==> config.mk <==
export PLATFORM = asap7
export DESIGN_NAME = bttn_operand_entry
export DESIGN_NICKNAME = d
export VERILOG_FILES = /design/src/rtl/bttn_pkg.sv /design/src/rtl/btn_debounce.sv /design/src/rtl/bttn_operand_entry.sv
export SDC_FILE = /design/constraint.sdc
export NUM_CORES = 1
export LEC_CHECK = 0
export BUFFER_PORTS_ARGS = -buffer_cell BUFx2_ASAP7_75t_R
export CAP_MARGIN = 10
export CORE_UTILIZATION = 48
export CORNER = TC
export DETAILED_ROUTE_END_ITERATION = 8
export HOLD_SLACK_MARGIN = 3.0
export MAX_ROUTING_LAYER = M5
export PLACE_DENSITY_LB_ADDON = 0.3
export SETUP_SLACK_MARGIN = 5.0
export SLEW_MARGIN = 20
export SYNTH_ARGS = -nofsm -noshare
export SYNTH_HDL_FRONTEND = slang
export SYNTH_SLANG_ARGS = --single-unit
==> constraint.sdc <==
# times in ps, capacitances in fF
create_clock -name clk -period 312 [get_ports clk]
set_input_delay 78 -clock clk [delete_from_list [all_inputs] [get_ports clk]]
set_output_delay 78 -clock clk [all_outputs]
set_load 5 [all_outputs]
==> src/rtl/bttn_pkg.sv <==
// rtl/bttn_pkg.sv - shared widths, FSM encoding and field indices for the bttn operand front end
package bttn_pkg;

  localparam int W_A   = 4;
  localparam int W_B   = 4;
  localparam int W_OP  = 3;
  localparam int W_SEL = 2;

  localparam logic [2:0] S_A      = 3'd0;
  localparam logic [2:0] S_B      = 3'd1;
  localparam logic [2:0] S_OP     = 3'd2;
  localparam logic [2:0] S_SEL    = 3'd3;
  localparam logic [2:0] S_COMMIT = 3'd4;

  localparam logic [1:0] FIELD_A   = 2'd0;
  localparam logic [1:0] FIELD_B   = 2'd1;
  localparam logic [1:0] FIELD_OP  = 2'd2;
  localparam logic [1:0] FIELD_SEL = 2'd3;

  // The commit state keeps showing the select field.
  function automatic logic [1:0] state_to_field(input logic [2:0] s);
    case (s)
      S_A:     return FIELD_A;
      S_B:     return FIELD_B;
      S_OP:    return FIELD_OP;
      default: return FIELD_SEL;
    endcase
  endfunction

endpackage

==> src/rtl/btn_debounce.sv <==
// rtl/btn_debounce.sv - synchronise, normalise and debounce one raw button; one-cycle press pulse
module btn_debounce #(
  parameter int DEBOUNCE_CYCLES = 250000,
  parameter bit ACTIVE_LOW      = 1'b1
) (
  input  logic clk,
  input  logic rst,
  input  logic raw,
  output logic pressed,
  output logic press_pulse
);

  localparam int             CW       = $clog2(DEBOUNCE_CYCLES) + 1;
  localparam logic [CW-1:0]  CNT_LAST = CW'(DEBOUNCE_CYCLES - 1);
  localparam logic           IDLE_LVL = ACTIVE_LOW;

  logic          r_meta;
  logic          r_sync;
  logic          r_stable;
  logic          r_stable_d;
  logic          r_pulse;
  logic [CW-1:0] r_cnt;
  logic          w_level;

  // Sync flops start at the released raw level so reset never looks like a press.
  always_ff @(posedge clk or posedge rst) begin
    if (rst) begin
      r_meta <= IDLE_LVL;
      r_sync <= IDLE_LVL;
    end else begin
      r_meta <= raw;
      r_sync <= r_meta;
    end
  end

  assign w_level = ACTIVE_LOW ? ~r_sync : r_sync;

  always_ff @(posedge clk or posedge rst) begin
    if (rst) begin
      r_cnt    <= '0;
      r_stable <= 1'b0;
    end else if (w_level == r_stable) begin
      r_cnt <= '0;
    end else if (r_cnt == CNT_LAST) begin
      r_stable <= w_level;
      r_cnt    <= '0;
    end else begin
      r_cnt <= r_cnt + 1'b1;
    end
  end

  always_ff @(posedge clk or posedge rst) begin
    if (rst) begin
      r_stable_d <= 1'b0;
      r_pulse    <= 1'b0;
    end else begin
      r_stable_d <= r_stable;
      r_pulse    <= r_stable & ~r_stable_d;
    end
  end

  assign pressed     = r_stable;
  assign press_pulse = r_pulse;

endmodule

==> src/rtl/bttn_operand_entry.sv <==
// rtl/bttn_operand_entry.sv - two-button operand entry: shadow edit of A/B/opCodeA/select, atomic commit
module bttn_operand_entry import bttn_pkg::*; #(
  parameter int DEBOUNCE_CYCLES = 250000,
  parameter bit BTN_ACTIVE_LOW  = 1'b1
) (
  input  logic             clk,
  input  logic             rst,
  input  logic             btn_inc,
  input  logic             btn_next,
  output logic [W_A-1:0]   A,
  output logic [W_B-1:0]   B,
  output logic [W_OP-1:0]  opCodeA,
  output logic [W_SEL-1:0] select,
  output logic [1:0]       field,
  output logic             commit
);

  logic             r_rst_meta;
  logic             r_rst_sync;
  logic             w_inc_pulse;
  logic             w_next_pulse;
  logic             w_inc_en;
  logic [2:0]       r_state;
  logic [2:0]       w_state_nxt;
  logic [W_A-1:0]   r_sh_a;
  logic [W_B-1:0]   r_sh_b;
  logic [W_OP-1:0]  r_sh_op;
  logic [W_SEL-1:0] r_sh_sel;
  logic [W_A-1:0]   r_a;
  logic [W_B-1:0]   r_b;
  logic [W_OP-1:0]  r_op;
  logic [W_SEL-1:0] r_sel;
  logic             r_commit;

  // Reset asserts immediately but releases on a clock edge.
  always_ff @(posedge clk or posedge rst) begin
    if (rst) begin
      r_rst_meta <= 1'b1;
      r_rst_sync <= 1'b1;
    end else begin
      r_rst_meta <= 1'b0;
      r_rst_sync <= r_rst_meta;
    end
  end

  btn_debounce #(.DEBOUNCE_CYCLES(DEBOUNCE_CYCLES), .ACTIVE_LOW(BTN_ACTIVE_LOW)) u_db_inc (
    .clk         (clk),
    .rst         (r_rst_sync),
    .raw         (btn_inc),
    .pressed     (),
    .press_pulse (w_inc_pulse)
  );

  btn_debounce #(.DEBOUNCE_CYCLES(DEBOUNCE_CYCLES), .ACTIVE_LOW(BTN_ACTIVE_LOW)) u_db_next (
    .clk         (clk),
    .rst         (r_rst_sync),
    .raw         (btn_next),
    .pressed     (),
    .press_pulse (w_next_pulse)
  );

  always_ff @(posedge clk or posedge r_rst_sync) begin
    if (r_rst_sync) r_state <= S_A;
    else            r_state <= w_state_nxt;
  end

  always_comb begin
    w_state_nxt = r_state;
    case (r_state)
      S_A:      if (w_next_pulse) w_state_nxt = S_B;
      S_B:      if (w_next_pulse) w_state_nxt = S_OP;
      S_OP:     if (w_next_pulse) w_state_nxt = S_SEL;
      S_SEL:    if (w_next_pulse) w_state_nxt = S_COMMIT;
      S_COMMIT: w_state_nxt = S_A;
      default:  w_state_nxt = S_A;
    endcase
  end

  // next beats inc in the same cycle; anything landing in S_COMMIT is dropped.
  always_comb begin
    field    = state_to_field(r_state);
    w_inc_en = w_inc_pulse & ~w_next_pulse & (r_state != S_COMMIT);
  end

  always_ff @(posedge clk or posedge r_rst_sync) begin
    if (r_rst_sync) begin
      r_sh_a   <= '0;
      r_sh_b   <= '0;
      r_sh_op  <= '0;
      r_sh_sel <= '0;
    end else if (w_inc_en) begin
      case (r_state)
        S_A:     r_sh_a   <= r_sh_a + 1'b1;
        S_B:     r_sh_b   <= r_sh_b + 1'b1;
        S_OP:    r_sh_op  <= r_sh_op + 1'b1;
        S_SEL:   r_sh_sel <= r_sh_sel + 1'b1;
        default: ;
      endcase
    end
  end

  always_ff @(posedge clk or posedge r_rst_sync) begin
    if (r_rst_sync) begin
      r_a      <= '0;
      r_b      <= '0;
      r_op     <= '0;
      r_sel    <= '0;
      r_commit <= 1'b0;
    end else begin
      r_commit <= (r_state == S_COMMIT);
      if (r_state == S_COMMIT) begin
        r_a   <= r_sh_a;
        r_b   <= r_sh_b;
        r_op  <= r_sh_op;
        r_sel <= r_sh_sel;
      end
    end
  end

  assign A       = r_a;
  assign B       = r_b;
  assign opCodeA = r_op;
  assign select  = r_sel;
  assign commit  = r_commit;

endmodule
==> metrics, run 1 <==
final non-filler cell total=531; hpwl dp=596 um; Async S/R FF share, synth=100%; vias=3,348; Die ar.=161 um^2; CTS H-Tree Depth=3; Worst Setup End Kind=output port; CTS Hold Buffers Added=0; Setup CP Type=flip-flop to output port; vias in the first global route=3,152; Synth Instances=338; Place WS=38.1 ps; period utilization=94.2%; chip height=12.7 um; Final WS setup=18.0 ps; ys flop type=DFFASRHQNx1; starting DRC count in detailed routing=70; placed cell count=513; CP required=234 ps; RR Startpoint=u_db_next.r_cnt[0]; CTS tree=done; drt total wl=847 um; M3 GRT Util=13.6%; Rel. slew slack=44.2%; row count=39; fraction of layout cells with a size suffix above 1=25.2%; first-pass GRT wire length=1450 um; Avg WL per Cell=1.60 um; worst-margin pin slew=179 ps; crit path max fanout=7; clock buffer depth=2; TritonCTS Buffers=9; clock skew=4.24 ps; Initial Utilization=49.0%; Pins Over Slew Limit=0; crit path from=r_state[0]; most frequent cells in the layout=DFFASRHQNx1, TIEHIx1, INVx1, NAND2x1, OR3x1; final instance area=64.5 um^2; Port Buf Inserts=19; Core ar.=112 um^2; Ant. Diodes=0; Area growth, synth to finish=17.6%; Seq/Total Area, Yosys=55.3%; vias per cell=6.31; maximum clock frequency=3400 MHz; Ys Warns=1; Reg clk slew, reported paths=25 ps; RSZ-0062 raised after global routing=false; DRC=0; Avg Cell Area, Syn=0.162 um^2; largest cells by area after synthesis=DFFASRHQNx1, NAND2x1, OR3x1; nets=452; GR Util M4=1.50%; fin crit period=294 ps; Hold Crit Class=primary input to async pin; I/O pin cnt=20; Post-Syn Area=54.8 um^2; gr usage total=8.83%; grt M2 use=15.9%; share of the synthesized area in the top cell type=55.3%; pwr/cell area=6580 nW/um^2; final setup violation count=0; largest net degree at the start of global routing=28; setup tns final=0 ps; Placed Area=62.1 um^2; GRT busiest layer=M2; Synth area leader=DFFASRHQNx1; gp weighted congestion=0.581; Final Hold Viols=0; Routed Antenna Nets=0; #FFs+latches synth=80; number of max-cap violations=0; P_leak=0.0452 uW; CTS Sinks=80; worst hold slack=12.9 ps; Die W=12.7 um; maximum vdd drop=3270 uV; synth unique cells=28; gr ovfl total=0; DR pass1 iterations=4; root cell of the clock tree=BUFx4; outcome=completed; Arr. time, crit path=216 ps; Skew-Pair Late Insertion Delay=63 ps; crit start category=flip-flop
per-stage QoR:
step	util, %	total power, uW
3_3_place_gp	55.4	206
4_1_cts	57.4	427
6_report	57.6	424
2_1_floorplan	-	201
5_1_grt	57.6	439
3_5_place_dp	55.4	206
worst max-delay path, stage by stage, from the launching register on:
cell and delay, ps:
DFFASRHQNx1 84, NAND2x2 33, BUFx2 35
cell type report:
cell class	count	area, um^2
tap	78	2.27
clock inverter	2	0.175
sequential	80	30.3
multi-input combinational	207	21.9
fill	573	47.5
inverter	37	1.62
timing repair buffer	32	2.76
tie	81	3.54
clock buffer	14	1.91
path summary, 6_finish.rpt:
kind / slack, ps / endpoint / depth (start not counted)
setup / recovery: 18 / field[0] / 2
hold / removal: 13 / r_rst_meta / 2
setup reg to reg: 30 / u_db_next.r_cnt[9] / 4
hold reg to reg: 46 / u_db_next.r_sync / 1
max in group asynchronous: 128 / r_sh_sel[1] / 1
min in group clk: 14 / u_db_inc.r_meta / 1
registers in the layout, indices dropped and copies added, names as in the netlist, 2 cells and up:
name,count
u_db_inc.r_cnt,19
B,4
opCodeA,3
r_sh_sel,2
select,2
r_sh_op,3
r_sh_b,4
r_sh_a,4
A,4
u_db_next.r_cnt,19
r_state,3
per-layer routing:
layer  wire (um)  share of wire, %  up-vias
M6             0                 0        0
M3           440                52      135
M4            57               6.7       14
M2           332                39     1915
M7             0                 0        -
M1             -                 -     1284
M5            17               2.0        0
where the power goes:
part | switching [uW] | internal (uW)
logic | 15.8 | 6.77
clock network | 104 | 119
registers | 4.34 | 174
total | 125 | 300
timing repair:
| action | in CTS | in global routing |
|---|---|---|
| resized for setup | 1 | 0 |
| endpoints found under the setup margin | 1 | 1 |
| pin swaps | 0 | 0 |
| setup buffers | 0 | 2 |
cells by family (layout without fill, tap and decap cells):
group	count (synthesis)	in the layout	share of synthesized area, %
AND/OR/NAND/NOR	143	143	24.5
flip-flops	80	80	55.3
buffers and inverters	49	85	4.73
AO/OA/AOI/OAI	42	42	8.91
XOR/XNOR	22	22	6.43
other	2	81	0.160
synth_stat cells (all sizes together), types with 3 or more instances:
cell,n
DFFASRHQN,80
INV,37
NAND2,30
OR3,26
AND3,24
OAI21,19
OR4,19
OA21,14
XOR2,14
AND2,12
BUF,12
OR2,10
XNOR2,8
AND4,7
OR5,7
OA211,5
NOR2,3
NOR3,3
Note: power is estimated with default switching activity, not from simulation.
==> run 2, diff against run 1 <==
Clock period 312 ps to 380 ps, I/O delays scaled along.
==> metrics, run 2 (same netlist as run 1, synthesis figures left out) <==
outcome=completed; setup tns final=0 ps; routed wl M4=61 um; gr ovfl total=0; wl on M2=328 um; clock buffer depth=2; final setup violation count=0; first-pass GRT wire length=1400 um; crit start category=flip-flop; fin crit period=328 ps; largest net degree at the start of global routing=42; clock skew=5.28 ps; worst-path cell chain=NAND2x1 -> BUFx2; fraction of layout cells with a size suffix above 1=23.3%; gr usage total=8.47%; Post-CTS Resized=0; vias per cell=6.31; pwr/cell area=5040 nW/um^2; chip height=12.7 um; root cell of the clock tree=BUFx4; Die ar.=161 um^2; Post CTS Setup Buffer Count=0; Arr. time, crit path=233 ps; Die W=12.7 um; period utilization=86.3%; Largest regs=u_db_inc.r_cnt (19), u_db_next.r_cnt (19); Port Buf Inserts=19; Rel. slew slack=57.8%; slowest CP cell=DFFASRHQNx1; Finished Core Util=56.2%; RSZ-0062 raised after global routing=false; Routed Antenna Nets=0; CTS H-Tree Depth=3; max incr delay on CP=83 ps; Area growth, synth to finish=14.7%; Setup CP Type=flip-flop to output port; CTS tree=done; most frequent cells in the layout=DFFASRHQNx1, TIEHIx1, INVx1, NAND2x1, OR3x1; Core ar.=112 um^2; CTS Hold Buffers Added=0; gp weighted congestion=0.567; CP required=285 ps; TritonCTS Buffers=9; Avg WL per Cell=1.56 um; Initial Utilization=49.0%; DR pass1 iterations=3; P_leak=0.0420 uW; maximum clock frequency=3050 MHz; drt total wl=811 um; nets=442; number of max-cap violations=0; M3 routed WL=407 um; DRC=0; RR Startpoint=u_db_inc.r_cnt[0]; Ant. Diodes=0; Hold Crit Class=primary input to async pin; vias=3,288; hpwl dp=569 um; worst-margin pin slew=135 ps; crit path max fanout=7; starting DRC count in detailed routing=70; row count=39; maximum vdd drop=2770 uV; Reg clk slew, reported paths=25 ps; I/O pin cnt=20; crit path from=r_state[2]; Final Hold Viols=0; CTS Sinks=80; vias in the first global route=3,098; Pins Over Slew Limit=0; Worst Setup End Kind=output port; Skew-Pair Late Insertion Delay=64 ps
run 2: changes by cell type in the layout (fill, tap and decap cells not counted), sizes merged:
cell	delta
BUF	-12
INV	+2
run 2: final cells by class:
type | count | area, um^2
fill | 560 | 49.1
sequential | 80 | 30.3
multi-input combinational | 207 | 21.8
tie | 81 | 3.54
tap | 78 | 2.27
timing repair buffer | 22 | 1.65
inverter | 37 | 1.62
clock buffer | 12 | 1.34
clock inverter | 4 | 0.335
run 2: power by group:
| group | internal [uW] | switching, uW |
|---|---|---|
| sequential | 143 | 3.48 |
| combinational | 4.32 | 12.7 |
| clock | 67.7 | 86.0 |
run 2: critical path, delay by kind of cell (launching register included):
family	cells	cell delay, ps
DFF	1	83
buffers and inverters	1	40
and+or+nand+nor	1	46
run 2: worst paths after layout:
kind,to,slack [ps],cells after the start
max reg2reg,u_db_inc.r_cnt[15],72,4
max,field[0],52,2
min,r_rst_meta,29,2
max in group asynchronous,opCodeA[1],191,1
min reg2reg,u_db_next.r_sync,42,1
min in group clk,u_db_inc.r_meta,29,1
run 2: per-layer routing:
metal | up-vias | global-route usage [%] | part of all wire (%)
M1 | 1264 | - | -
M2 | 1857 | 14.9 | 40
M3 | 153 | 13.1 | 50
M4 | 14 | 1.99 | 7.5
M5 | 0 | 1.93 | 1.6
M6 | 0 | - | 0
M7 | - | - | 0
run 2: through the flow:
stage / cells / setup WS (ps) / hold WS [ps] / total power [uW] / area (um^2)
floorplan: 417 / 21.0 / 46.6 / 165 / 58.3
global placement: 505 / 85.3 / 46.8 / 168 / 61.2
detailed placement: 505 / 79.4 / 46.9 / 168 / 61.2
CTS: 521 / 49.9 / 26.8 / 320 / 62.9
global route: 521 / 41.9 / 24.0 / 329 / 62.9
finish: 521 / 52.2 / 28.7 / 317 / 62.9
==> run 3, diff against run 2 <==
Settings changed: ABC_AREA from default to 1.
==> metrics, run 3 <==
outcome=completed; DRC=0; nets=535; P_leak=0.0456 uW; DR pass1 iterations=3; largest net degree at the start of global routing=25; Final Hold Viols=0; slowest CP cell=DFFASRHQNx1; fin crit period=313 ps; ys flop type=DFFASRHQNx1; Hold Crit Class=primary input to async pin; maximum vdd drop=3360 uV; Post-CTS Resized=0; Ant. Diodes=0; worst hold slack=27.2 ps; Arr. time, crit path=218 ps; Async S/R FF share, synth=100%; crit path from=r_state[2]; final setup violation count=0; CP required=285 ps; Die W=13.3 um; CTS Hold Buffers Added=0; worst-path cell chain=NAND2x1 -> BUFx2; Post-Syn Area=61.2 um^2; gp weighted congestion=0.576; gr usage total=8.58%; maximum clock frequency=3190 MHz; final instance area=70.2 um^2; gr ovfl total=0; vias per cell=5.87; Worst Setup End Kind=output port; #FFs+latches synth=80; Core ar.=124 um^2; Setup CP Type=flip-flop to output port; starting DRC count in detailed routing=55; chip height=13.3 um; clock buffer depth=2; Skew-Pair Late Insertion Delay=65 ps; CTS tree=done; drt total wl=868 um; setup tns final=0 ps; Pins Over Slew Limit=0; worst-margin pin slew=152 ps; CTS H-Tree Depth=3; Initial Utilization=49.2%; wl on M2=372 um; Avg Cell Area, Syn=0.146 um^2; # fillers=629; Largest regs=u_db_inc.r_cnt (19), u_db_next.r_cnt (19); crit start category=flip-flop; Ys Warns=1; max incr delay on CP=85 ps; fraction of layout cells with a size suffix above 1=18.1%; routed wl M4=57 um; TritonCTS Buffers=9; Avg WL per Cell=1.40 um; CTS Sinks=80; most frequent cells in the layout=DFFASRHQNx1, TIEHIx1, INVx1, NAND2x1, NOR2x1; Reg clk slew, reported paths=27 ps; Finished Core Util=56.5%; root cell of the clock tree=BUFx4; I/O pin cnt=20; vias=3,626; Seq/Total Area, Yosys=49.6%; synth unique cells=25; Post CTS Setup Buffer Count=0; first-pass GRT wire length=1520 um; number of max-cap violations=0; crit path max fanout=5; share of the synthesized area in the top cell type=49.6%; hpwl dp=665 um; row count=41; Port Buf Inserts=19; Rel. slew slack=52.6%; vias in the first global route=3,380; Routed Antenna Nets=0; M3 routed WL=415 um; period utilization=82.4%; Synth area leader=DFFASRHQNx1; Synth Instances=419; pwr/cell area=4420 nW/um^2; RSZ-0062 raised after global routing=false; Area growth, synth to finish=14.8%; top-count cell post-synth=DFFASRHQNx1; Placed Area=68.7 um^2; Die ar.=177 um^2; clock skew=4.70 ps; largest cells by area after synthesis=DFFASRHQNx1, NAND2x1, NOR2x1; Post-synth top cells=DFFASRHQNx1, INVx1, NAND2x1; RR Startpoint=u_db_inc.r_cnt[4]
==> run 3: cells by family (layout without fill, tap and decap cells) <==
kind of cell    after synthesis  in the layout  synth area share (%)
flops                        80             80                  49.6
other cells                   2             81                 0.143
buf+inv                      73            111                  5.43
simple gates                195            195                  31.6
xor+xnor                     18             18                  4.74
compound gates               51             51                  8.51
==> run 3: cell type report <==
type	count	area [um^2]	area share, %
flip-flops and latches	80	30.3	43.2
multi-input cells	264	27.4	39.1
tie cells	81	3.54	5.04
inverters	70	3.11	4.42
well taps	82	2.39	3.40
repair buffers	25	1.91	2.72
clock buffers	10	0.991	1.41
clock inverters	6	0.539	0.768
==> run 3: metal layers <==
metal / global-route usage, % / share of wire, %
M6: - / 0
M3: 12.4 / 48
M2: 15.7 / 43
M5: 2.57 / 2.6
M7: - / 0
M4: 1.83 / 6.6
==> run 3: power breakdown <==
| group | internal (uW) | switching, uW |
|---|---|---|
| Combinational | 4.16 | 14.8 |
| Sequential | 142 | 3.22 |
| Clock | 53.4 | 92.2 |
| Total | 200 | 110 |
==> run 3: final timing paths <==
kind | to | slack [ps] | cells past startpoint
setup / recovery | field[0] | 67 | 2
hold / removal | r_rst_sync | 27 | 2
setup reg to reg | u_db_inc.r_cnt[11] | 124 | 6
hold reg to reg | r_rst_sync | 44 | 1
max in group asynchronous | u_db_inc.r_cnt[7] | 207 | 1
min in group clk | u_db_next.r_meta | 28 | 1
==> run 3: stage by stage <==
step                worst slack (ps)  instances  total power [uW]
floorplan                       21.0        498               165
global placement                 129        602               169
detailed placement               127        602               169
CTS                             65.2        618               313
global route                    57.7        618               322
finish                          66.9        618               310
==> run 3: worst max-delay path: cells and delay by family (launching register included) <==
| family | cells | cell delay, ps |
|---|---|---|
| and+or+nand+nor | 1 | 33 |
| buffers and inverters | 1 | 35 |
| DFF | 1 | 85 |
